--- src/rtl/reg_operand_fetch.sv ---
// Register-file initiator: writeback issue, two-operand fetch with one-cycle read latency.
// Optional macro REG_OPERAND_FWD_EN forwards matching writebacks into pending operands.
module reg_operand_fetch #(
    parameter int addressBitWidth = 4,
    parameter int dataBitWidth    = 16,
    parameter int memoryDepth     = 16
) (
    input  logic                       clk,
    input  logic                       rst,
    input  logic                       req_valid,
    output logic                       req_ready,
    input  logic [addressBitWidth-1:0] req_rd_addr,
    input  logic [addressBitWidth-1:0] req_rs_addr,
    input  logic                       req_rs_use,
    input  logic                       wb_valid,
    output logic                       wb_ready,
    input  logic [addressBitWidth-1:0] wb_addr,
    input  logic [dataBitWidth-1:0]    wb_data,
    output logic                       rf_rd_en,
    output logic                       rf_rs_en,
    output logic                       rf_wr_en,
    output logic [addressBitWidth-1:0] rf_rd_addr,
    output logic [addressBitWidth-1:0] rf_rs_addr,
    output logic [dataBitWidth-1:0]    rf_wr_data,
    input  logic [dataBitWidth-1:0]    rf_rd_data,
    input  logic [dataBitWidth-1:0]    rf_rs_data,
    input  logic                       rf_valid,
    output logic                       op_valid,
    input  logic                       op_ready,
    output logic [dataBitWidth-1:0]    op_rd_data,
    output logic [dataBitWidth-1:0]    op_rs_data,
    output logic                       op_err
);

    typedef enum logic [1:0] {StIdle, StWait, StHold} state_t;

    localparam logic [31:0] Depth = 32'(memoryDepth);

    state_t                     state_q;
    logic [addressBitWidth-1:0] rd_addr_q;
    logic [addressBitWidth-1:0] rs_addr_q;
    logic                       rs_use_q;

    logic wb_hit_rd;
    logic wb_hit_rs;
    logic wb_allow;
    logic addr_oob;

    assign wb_hit_rd = (wb_addr == rd_addr_q);
    assign wb_hit_rs = rs_use_q && (wb_addr == rs_addr_q);

`ifdef REG_OPERAND_FWD_EN
    assign wb_allow = 1'b1;
`else
    // Hold off writes to a pending operand so it keeps the value read at issue.
    assign wb_allow = ~(wb_hit_rd | wb_hit_rs);
`endif

    // Catches addresses beyond the implemented depth when the address space is wider.
    assign addr_oob = (32'(rd_addr_q) >= Depth) || (rs_use_q && (32'(rs_addr_q) >= Depth));

    always_comb begin
        req_ready  = 1'b0;
        wb_ready   = 1'b0;
        rf_rd_en   = 1'b0;
        rf_rs_en   = 1'b0;
        rf_wr_en   = 1'b0;
        rf_rd_addr = '0;
        rf_rs_addr = '0;
        rf_wr_data = '0;
        unique case (state_q)
            StIdle: begin
                if (wb_valid) begin
                    wb_ready   = 1'b1;
                    rf_wr_en   = 1'b1;
                    rf_rd_addr = wb_addr;
                    rf_wr_data = wb_data;
                end else if (req_valid) begin
                    req_ready  = 1'b1;
                    rf_rd_en   = 1'b1;
                    rf_rs_en   = req_rs_use;
                    rf_rd_addr = req_rd_addr;
                    rf_rs_addr = req_rs_addr;
                end
            end
            StWait, StHold: begin
                if (wb_valid && wb_allow) begin
                    wb_ready   = 1'b1;
                    rf_wr_en   = 1'b1;
                    rf_rd_addr = wb_addr;
                    rf_wr_data = wb_data;
                end
            end
            default: ;
        endcase
    end

    always_ff @(posedge clk or posedge rst) begin
        if (rst) begin
            state_q    <= StIdle;
            rd_addr_q  <= '0;
            rs_addr_q  <= '0;
            rs_use_q   <= 1'b0;
            op_valid   <= 1'b0;
            op_err     <= 1'b0;
            op_rd_data <= '0;
            op_rs_data <= '0;
        end else begin
            unique case (state_q)
                StIdle: begin
                    if (!wb_valid && req_valid) begin
                        rd_addr_q <= req_rd_addr;
                        rs_addr_q <= req_rs_addr;
                        rs_use_q  <= req_rs_use;
                        state_q   <= StWait;
                    end
                end
                StWait: begin
                    op_rd_data <= rf_rd_data;
                    op_rs_data <= rs_use_q ? rf_rs_data : '0;
                    op_err     <= ~rf_valid | addr_oob;
                    op_valid   <= 1'b1;
                    state_q    <= StHold;
`ifdef REG_OPERAND_FWD_EN
                    if (wb_valid && wb_hit_rd) op_rd_data <= wb_data;
                    if (wb_valid && wb_hit_rs) op_rs_data <= wb_data;
`endif
                end
                StHold: begin
                    if (op_ready) begin
                        op_valid <= 1'b0;
                        state_q  <= StIdle;
                    end
`ifdef REG_OPERAND_FWD_EN
                    if (wb_valid && wb_hit_rd) op_rd_data <= wb_data;
                    if (wb_valid && wb_hit_rs) op_rs_data <= wb_data;
`endif
                end
                default: state_q <= StIdle;
            endcase
        end
    end

endmodule

--- config.mk ---
export PLATFORM = ihp-sg13g2
export DESIGN_NAME = reg_operand_fetch
export DESIGN_NICKNAME = d
export VERILOG_FILES = /design/src/rtl/reg_operand_fetch.sv
export SDC_FILE = /design/constraint.sdc
export NUM_CORES = 1
export LEC_CHECK = 0
export BUFFER_PORTS_ARGS = -buffer_cell sg13g2_buf_4
export CELL_PAD_IN_SITES_DETAIL_PLACEMENT = 0
export CELL_PAD_IN_SITES_GLOBAL_PLACEMENT = 1
export CORE_UTILIZATION = 37
export DETAILED_ROUTE_END_ITERATION = 10
export PLACE_DENSITY_LB_ADDON = 0.3
export SYNTH_ARGS = -nofsm -noshare
export SYNTH_HDL_FRONTEND = slang
export SYNTH_SLANG_ARGS = --single-unit
--- constraint.sdc ---
create_clock -name clk -period 1.9 [get_ports clk]
set_input_delay 0.475 -clock clk [delete_from_list [all_inputs] [get_ports clk]]
set_output_delay 0.475 -clock clk [all_outputs]
set_load 0.005 [all_outputs]
==> summary.md, run 1 <==
| Metric | Value |
|---|---|
| Outcome | complete, no violations |
| Slew @ Worst Pin | 0.354 ns |
| Die Span Y | 145 um |
| DR pass1 iterations | 4 |
| Grt Metal3 use | between 10% and 20% |
| Drt drc | 0 |
| Synthesized Nets | 312 |
| Resize count post-CTS | 0 |
| Fin. max-slew vios | 0 |
| Non-Filler Instances | 404 |
| Largest net degree at the start of global routing | 9 |
| Final setup fails | 0 |
| Min Clock Period, post-route | 1.82 ns |
| Core area | 0.0116 mm^2 |
| Max-fanout violation count | 0 |
| Synth Register Bits | 45 |
| End of the critical path | rf_wr_data[7] |
| Rel. slew slack | 85.9% |
| GRT Metal2 Usage | 19.4% |
| HPWL Detailed | 9450 um |
| Synth Instances | 245 |
| Synthesized area | 0.00451 mm^2 |
| Max Fclk | 549 MHz |
| Peak VDD IR | 6090 uV |
| CTS tree | built |
| DP Area | 0.00640 mm^2 |
| Area of the multi-input gates | between 0.0015 and 0.002 mm^2 |
| GPL Wtd Cong | approximately 0.53 |
| Crit path required time | around 1.4 ns |
| Layout Area Growth over Synthesis | 45.2% |
| Routing usage on Metal4 | 0% |
| Ys Warns | 1 |
| Setup TNS Final | 0 ns |
| Hold_buf cts | 0 |
| Setup slack after layout | 0.0772 ns |
| Row cnt | 28 |
| Die area | 0.0211 mm^2 |
| Clk buf depth | 2 |
| Final ANT Viol Nets | 0 |
| Mean area per synthesized cell | ~18 um^2 |
| GRT Max-Usage Layer | Metal2 |
| Post-synthesis sequential area ratio | 48.9% |
| Unrepaired setup endpoints after global routing | false |
| Final wirelength | 11,300 um |
| Hold Path Class | flip-flop to flip-flop |
| FF-to-FF Start | state_q[0] |
| Vias in the first global route | 2,382 |
| N_taps | 0 |
| Grt total ovfl | 0 |
| Place WS | 0.0872 ns |
| Max-cap viol count | 0 |
| Worst Reg-to-Reg Cells | 4 |
| Reg2reg setup slack | 0.69 ns |
| Layout Skew | 0.00474 ns |
| Worst-Skew Late Latency | 0.22 ns |
| Initial Utilization | about 39% |
| Initial antenna violation count | 0 |
| Power per cell area | 479 mW/mm^2 |
| First-pass GRT wire length | about 17,000 um |
| Critical-path maximum fanout | 8 |
| Number of buffers added on ports | 129 |
| Crit. End Element | output port |
| Die W | 145 um |
| DR WL/cell | 27.9 um |
| I/O pins | 130 |
| Critical setup path kind | input pin to output port |
| Critical Path Source | wb_addr[2] |
| Static Leak | approximately 370 nW |
| Fillers | 648 |
| Htree depth | 3 |
| Final Hold Viols | 0 |
| Clk slew on worst S/H paths | 0.05 ns |
| Tot GR Track Use | 7.15% |
| Nets | 470 |
| Reg2Reg Capture Point | rs_addr_q[0] |
| Library cells used by synthesis | 24 |
| CP startpoint kind | input pin |
| Share of cells above drive strength 1 | 37.1% |
| Starting DRC count in detailed routing | about 120 |
| Num CTS Buffers | 9 |
| Sink Count | 45 |
| Post-CTS Setup Inserts | 0 |
| Fin area | 0.00655 mm^2 |
| Period utilization | 95.9% |
| Flip-flop and latch area | about 0.0022 mm^2 |
| WP data arrival | 1.35 ns |
| DR vias/cell | 5.53 |
| Via count | 2,234 |
| Root buffer cell | buf_4 |
| N_diodes | 0 |
| Placed Instances | 392 |
synth_stat cells (all sizes together):
cell type / instances / area, um^2
nand2b: 6 / 54.4
a21o: 16 / 203
buf: 27 / 334
and2: 6 / 54.4
a22oi: 4 / 43.4
mux2: 25 / 454
nand3: 20 / 181
xnor2: 1 / 14.5
a21oi: 1 / 9.07
nor2: 3 / 29.0
or2: 1 / 9.07
a221oi: 21 / 305
o21ai: 19 / 172
nor3: 2 / 32.7
nand2: 35 / 254
dfrbpq: 45 / 2200
inv: 4 / 21.8
nor4: 2 / 32.7
xor2: 7 / 102
worst min-delay path by stage:
stage	cells past startpoint	startpoint	endpoint
6_report	2	op_rs_data[4]	op_rs_data[4]
5_1_grt	2	op_rs_data[11]	op_rs_data[11]
4_1_cts	2	op_rs_data[4]	op_rs_data[4]
3_5_place_dp	2	op_rs_data[4]	op_rs_data[4]
3_3_place_gp	2	op_rs_data[13]	op_rs_data[13]
2_1_floorplan	2	op_rs_data[0]	op_rs_data[0]
metrics by stage:
step           total power, mW  utilization [%]  hold WS, ns
6_report                  3.14             56.3        0.292
3_5_place_dp              2.79             55.0        0.280
2_1_floorplan             2.24                -        0.270
4_1_cts                   3.17             56.3        0.293
5_1_grt                   3.30             56.3        0.309
3_3_place_gp              2.77             55.0        0.275
cells by family after synthesis:
kind of cell              count (synthesis)  share of synthesized area (%)
AOI/OAI and AO/OA                        61                           16.2
xor gates and xnor gates                  8                           2.57
buffers and inverters                    31                           7.88
DFF                                      45                           48.9
muxes                                    25                           10.1
and+or+nand+nor                          75                           14.4
power by group:
part	internal [mW]	switching, mW
registers	1.67	0.114
logic	0.586	0.393
clock network	0.179	0.200
total	2.43	0.707
worst max-delay path: stages:
cell and delay, ns:
buf_4 0.07, xor2_1 0.11, nor3_2 0.15, buf_8 0.12, buf_2 0.12, a221oi_1 0.09
a21o_1 0.14, buf_4 0.08
sequential cells by signal, indices dropped and copies added (netlist names):
register / cells
rd_addr_q: 4
op_valid: 1
op_err: 1
state_q: 2
op_rd_data: 16
rs_use_q: 1
rs_addr_q: 4
op_rs_data: 16
cells in the final DEF, fill, tap and decap left out, types with 2 or more instances in the layout:
cell type  instances
buf_2              6
nor2_2             2
nor3_2             2
inv_1              7
buf_1             38
nand3_1           20
a221oi_1          21
a21o_1            16
nand2_1           35
a22oi_1            4
mux2_1            25
nand2b_1           6
xor2_1             7
o21ai_1           19
and2_1             6
dfrbpq_1          45
buf_4            138
metal layers:
layer	wire length [um]	vias up
Metal5	0	-
Metal4	63	0
Metal3	4540	21
Metal2	6680	985
Metal1	-	1228
final cells by class:
type	count	share of cell area, %
Timing Repair Buffer	174	34.0
Clock inverter	3	0.249
Sequential cell	45	33.7
Inverter	4	0.332
Clock buffer	9	1.99
Multi-Input combinational cell	169	29.8
(Power assumes the default switching activity.)
==> run 2, diff against run 1 <==
Settings changed: PLACE_DENSITY_LB_ADDON 0.3 to 0.1, RECOVER_POWER set to 100.
==> run 2 against run 1 <==
Compared with the run above:
- critical path depth fell by 1
- hold slack got worse by 0.012 ns
- global-route usage rose by 0.061 points
- count of clock-buffer cells in the layout did not move
- design area fell by 0.75%
- critical endpoint is now rf_wr_data[5]
- largest cell class is now registers
- highest routed layer unchanged
==> summary.md, run 2 (synthesis gave the netlist of run 1 again) <==
| Metric | Value |
|---|---|
| Starting DRC count in detailed routing | slightly above 80 |
| Most frequent cells in the layout | buf_4 (97), dfrbpq_1 (45), nand2_1 (35), dlygate4sd2_1 (35), buf_1 (31) |
| Peak VDD IR | 7350 uV |
| Top flop regs | op_rd_data (16), op_rs_data (16) |
| Max-fanout violation count | 0 |
| Row cnt | 28 |
| DR pass1 iterations | 4 |
| Critical-path maximum fanout | 8 |
| Clk buf depth | 2 |
| Initial antenna violation count | 0 |
| Final setup fails | 0 |
| Max-cap viol count | 0 |
| Worst-Skew Late Latency | about 0.23 ns |
| Fin. max-slew vios | 0 |
| Unrepaired setup endpoints after global routing | false |
| Die Span Y | 145 um |
| N_taps | 0 |
| Non-Filler Instances | approximately 400 |
| Place WS | 0.0738 ns |
| CP startpoint kind | input pin |
| Tot GR Track Use | approximately 7% |
| Commonest non-fill, non-tap cell in the layout | buf_4 |
| Via count | 2,233 |
| Hold Path Class | flip-flop to flip-flop |
| CTS tree | built |
| Root buffer cell | buf_4 |
| Layout Area Growth over Synthesis | 44.1% |
| WP data arrival | 1.34 ns |
| Num CTS Buffers | 9 |
| Clk slew on worst S/H paths | 0.04 ns |
| Slew @ Worst Pin | just over 0.3 ns |
| Placed Instances | 387 |
| Layout Skew | 0.00148 ns |
| Final Power | a little over 3 mW |
| Crit path required time | 1.42 ns |
| Die area | ~0.021 mm^2 |
| Htree depth | 3 |
| Minimum hold slack | 0.280 ns |
| Top cell by count, worst path | buf_4 |
| Max Fclk | 550 MHz |
| Critical Path Slowest Stage Cell | buf_1 |
| Period utilization | 95.7% |
| DR vias/cell | 5.60 |
| N_diodes | 0 |
| Final ANT Viol Nets | 0 |
| Flip-flop and latch area | 0.00220 mm^2 |
| Drt drc | 0 |
| DR WL/cell | 27.4 um |
| Largest net degree at the start of global routing | 9 |
| Power per cell area | 469 mW/mm^2 |
| Min Clock Period, post-route | 1.82 ns |
| DP Area | 0.00637 mm^2 |
| Nets | ~470 |
| First-pass GRT wire length | 17,100 um |
| Setup TNS Final | 0 ns |
| Rel. slew slack | around 88% |
| Hold_buf cts | 0 |
| Fin area | approximately 0.0065 mm^2 |
| Final Util | between 50% and 60% |
| Die W | 145 um |
| Crit-path cells | buf_4 > xor2_1 > nor2_2 > buf_1 > a221oi_1 > a21o_1 > buf_4 |
| Final wirelength | between 10,000 and 15,000 um |
| Static Leak | 367 nW |
| Grt total ovfl | 0 |
| I/O pins | 130 |
| Vias in the first global route | 2,540 |
| Fillers | between 600 and 700 |
| Post-CTS Setup Inserts | 0 |
| Final Hold Viols | 0 |
| Crit. End Element | output port |
| Critical setup path kind | input pin to output port |
| Core area | between 0.01 and 0.015 mm^2 |
| Sink Count | 45 |
| Setup slack after layout | 0.0821 ns |
| Number of buffers added on ports | 129 |
| Largest stage delay on the critical path | 0.19 ns |
| HPWL Detailed | 9100 um |
| Share of cells above drive strength 1 | 27.8% |
| Initial Utilization | 38.8% |
| Area of the multi-input gates | roughly 0.0019 mm^2 |
| GPL Wtd Cong | roughly 0.54 |
| Outcome | complete, no violations |
## run 2: final timing paths
check | depth (start not counted) | slack [ns] | to | from
setup / recovery | 7 | 0.08 | rf_wr_data[5] | wb_addr[1]
min in group asynchronous | 2 | 0.72 | op_rs_data[4] | rst
hold / removal | 2 | 0.28 | op_rs_data[4] | op_rs_data[4]
setup reg to reg | 4 | 0.80 | op_rs_data[12] | state_q[0]
max in group asynchronous | 4 | 0.68 | op_rd_data[12] | rst
hold reg to reg | 2 | 0.28 | op_rs_data[4] | op_rs_data[4]
## run 2: critical path, delay by kind of cell
family / cells / cell delay, ns
xor gates and xnor gates: 1 / 0.11
buffers and inverters: 3 / 0.34
AOI/OAI and AO/OA: 2 / 0.27
and+or+nand+nor: 1 / 0.15
## run 2: report_power, final
group	switching (mW)	total [mW]	internal, mW
Combinational	0.382	0.917	0.535
Clock	0.200	0.379	0.179
Sequential	0.0866	1.75	1.66
## run 2: routing by layer
layer / up-vias / track usage [%] / wire length (um)
Metal2: 993 / 17.0 / 5830
Metal4: 0 / 0 / 49
Metal5: - / 0 / 0
Metal3: 15 / 12.4 / 5030
Metal1: 1225 / - / -
## run 2: what timing repair did
action	in CTS	in global routing
hold endpoints to repair	0	0
endpoints found under the setup margin	0	8
gates resized for setup	0	3
## run 2: area by class of cell
cell class | count | share of cell area (%)
repair buffers | 169 | 33.7
multi-input cells | 169 | 29.8
clock inverters | 3 | 0.251
inverters | 4 | 0.335
clock buffers | 9 | 2.01
flip-flops and latches | 45 | 33.9
==> run 3, diff against run 2 <==
Settings changed: SETUP_SLACK_MARGIN set to 0.5.
==> run 3 against run 2 <==
Compared with the run above:
- sequential power barely moved
- wire length rose by 5.1%
- global-route usage barely moved
- setup slack improved by 0.021 ns
- maximum frequency rose by 1.2%
- combinational power rose by 18%
- design area rose by 8.6%
- register-to-register slack got worse by 0.16 ns
- non-clock buffer count rose by 21
- count of clock-buffer cells in the layout did not move
- largest power group unchanged
- highest routed layer unchanged
==> summary.md, run 3 (synthesis gave the netlist of run 1 again) <==
| Metric | Value |
|---|---|
| Max Fclk | roughly 560 MHz |
| Die area | ~0.021 mm^2 |
| Vias in the first global route | 2,550 |
| GPL Wtd Cong | 0.527 |
| Layout Area Growth over Synthesis | 56.5% |
| Via count | 2,332 |
| HPWL Detailed | 9030 um |
| Hold Path Class | flip-flop to flip-flop |
| Unrepaired setup endpoints after global routing | true |
| Starting DRC count in detailed routing | 101 |
| Critical Path Slowest Stage Cell | dlygate4sd1_1 |
| Number of buffers added on ports | about 130 |
| Top cell by count, worst path | buf_16 |
| Top flop regs | op_rd_data (16), op_rs_data (16) |
| Drt drc | 0 |
| FF-to-FF Start | state_q[0] |
| Period utilization | 94.6% |
| Root buffer cell | buf_4 |
| Max-cap viol count | 0 |
| Final ANT Viol Nets | 0 |
| Crit path required time | 1.42 ns |
| I/O pins | 130 |
| Critical Path Source | wb_addr[2] |
| Final setup fails | 0 |
| Grt total ovfl | 0 |
| Largest stage delay on the critical path | 0.16 ns |
| Num CTS Buffers | 9 |
| First-pass GRT wire length | 17,400 um |
| Critical setup path kind | input pin to output port |
| Crit-path cells | buf_16 > xor2_1 > nor3_2 > buf_8 > buf_16 > a221oi_1 > a21o_1 > dlygate4sd1_1 |
| CTS tree | built |
| Tot GR Track Use | 7.26% |
| Final wirelength | 11,500 um |
| Clk buf depth | 2 |
| N_diodes | 0 |
| Initial Utilization | 38.8% |
| Layout Skew | 0.00468 ns |
| Rel. slew slack | approximately 90% |
| Peak VDD IR | 3940 uV |
| Outcome | complete, no violations |
| Most frequent cells in the layout | buf_4 (86), buf_1 (45), dfrbpq_1 (44), dlygate4sd2_1 (37), nand2_1 (34) |
| DR pass1 iterations | 4 |
| N_taps | 0 |
| Htree depth | 3 |
| Max-fanout violation count | 0 |
| Largest net degree at the start of global routing | 9 |
| Clk slew on worst S/H paths | 0.04 ns |
| Min-delay src | op_rs_data[13] |
| Critical-path maximum fanout | 8 |
| DR vias/cell | 5.55 |
| Placed Instances | between 300 and 400 |
| CP startpoint kind | input pin |
| Fin. max-slew vios | 0 |
| Static Leak | 347 nW |
| Die W | 145 um |
| DR WL/cell | ~27 um |
| Sink Count | 45 |
| Nets | between 400 and 500 |
| WP data arrival | approximately 1.3 ns |
| Power per cell area | approximately 460 mW/mm^2 |
| Non-Filler Instances | 420 |
| Die Span Y | 145 um |
| Worst-Skew Late Latency | between 0.2 and 0.25 ns |
| Initial antenna violation count | 0 |
| Hold_buf cts | 0 |
| Share of cells above drive strength 1 | 29.3% |
| Setup TNS Final | 0 ns |
| Min Clock Period, post-route | 1.80 ns |
| Commonest non-fill, non-tap cell in the layout | buf_4 |
| Slew @ Worst Pin | between 0.2 and 0.3 ns |
| Row cnt | 28 |
| Core area | 0.0116 mm^2 |
| Crit. End Element | output port |
| Final Hold Viols | 0 |
==> run 3: metrics by stage <==
step / cell area (um^2) / utilization (%) / power (mW) / setup slack (ns) / hold slack, ns
after floorplan: 4550 / - / 2.24 / 0.379 / 0.270
after global placement: 6410 / 55.1 / 2.76 / 0.109 / 0.274
after detailed placement: 6410 / 55.1 / 2.77 / 0.102 / 0.278
after CTS: 7060 / 60.7 / 3.30 / 0.189 / 0.291
after global routing: 7060 / 60.7 / 3.38 / 0.0583 / 0.295
final: 7060 / 60.7 / 3.22 / 0.104 / 0.280
==> run 3: timing repair <==
action                     CTS  global route
cloned                       0             0
setup endpoints to repair   29            29
resized for setup           39            10
setup buffers               16             1
pin swaps                   12             6
==> run 3: critical path, delay by kind of cell <==
family | cells | cell delay, ns
compound gates | 2 | 0.18
simple gates | 1 | 0.14
xor+xnor | 1 | 0.11
buf+inv | 4 | 0.42
==> run 3: path summary, 6_finish.rpt <==
kind                             endpoint  slack (ns)  cells past startpoint
max reg2reg                  rs_addr_q[1]        0.64                      5
min                        op_rs_data[13]        0.28                      2
min in group asynchronous  op_rs_data[10]        0.73                      2
max in group asynchronous   op_rd_data[5]        0.64                      4
max                         rf_wr_data[3]        0.10                      8
min reg2reg                op_rs_data[13]        0.28                      2
==> run 3: final cells by class <==
cell class / instances / area [um^2]
fill: 618 / 4580
timing repair buffer: 190 / 2710
sequential: 45 / 2210
multi-input combinational: 169 / 1960
clock buffer: 9 / 131
inverter: 4 / 34.5
clock inverter: 3 / 16.3
==> run 3: power breakdown <==
part           internal (mW)  switching, mW
clock network          0.179          0.206
logic                  0.663          0.416
registers               1.67         0.0900
==> run 3: layer usage <==
layer,track usage [%],up-vias,wire (um)
Metal5,0,-,0
Metal4,0,0,189
Metal3,10.8,32,4750
Metal2,19.3,1037,6530
Metal1,-,1263,-
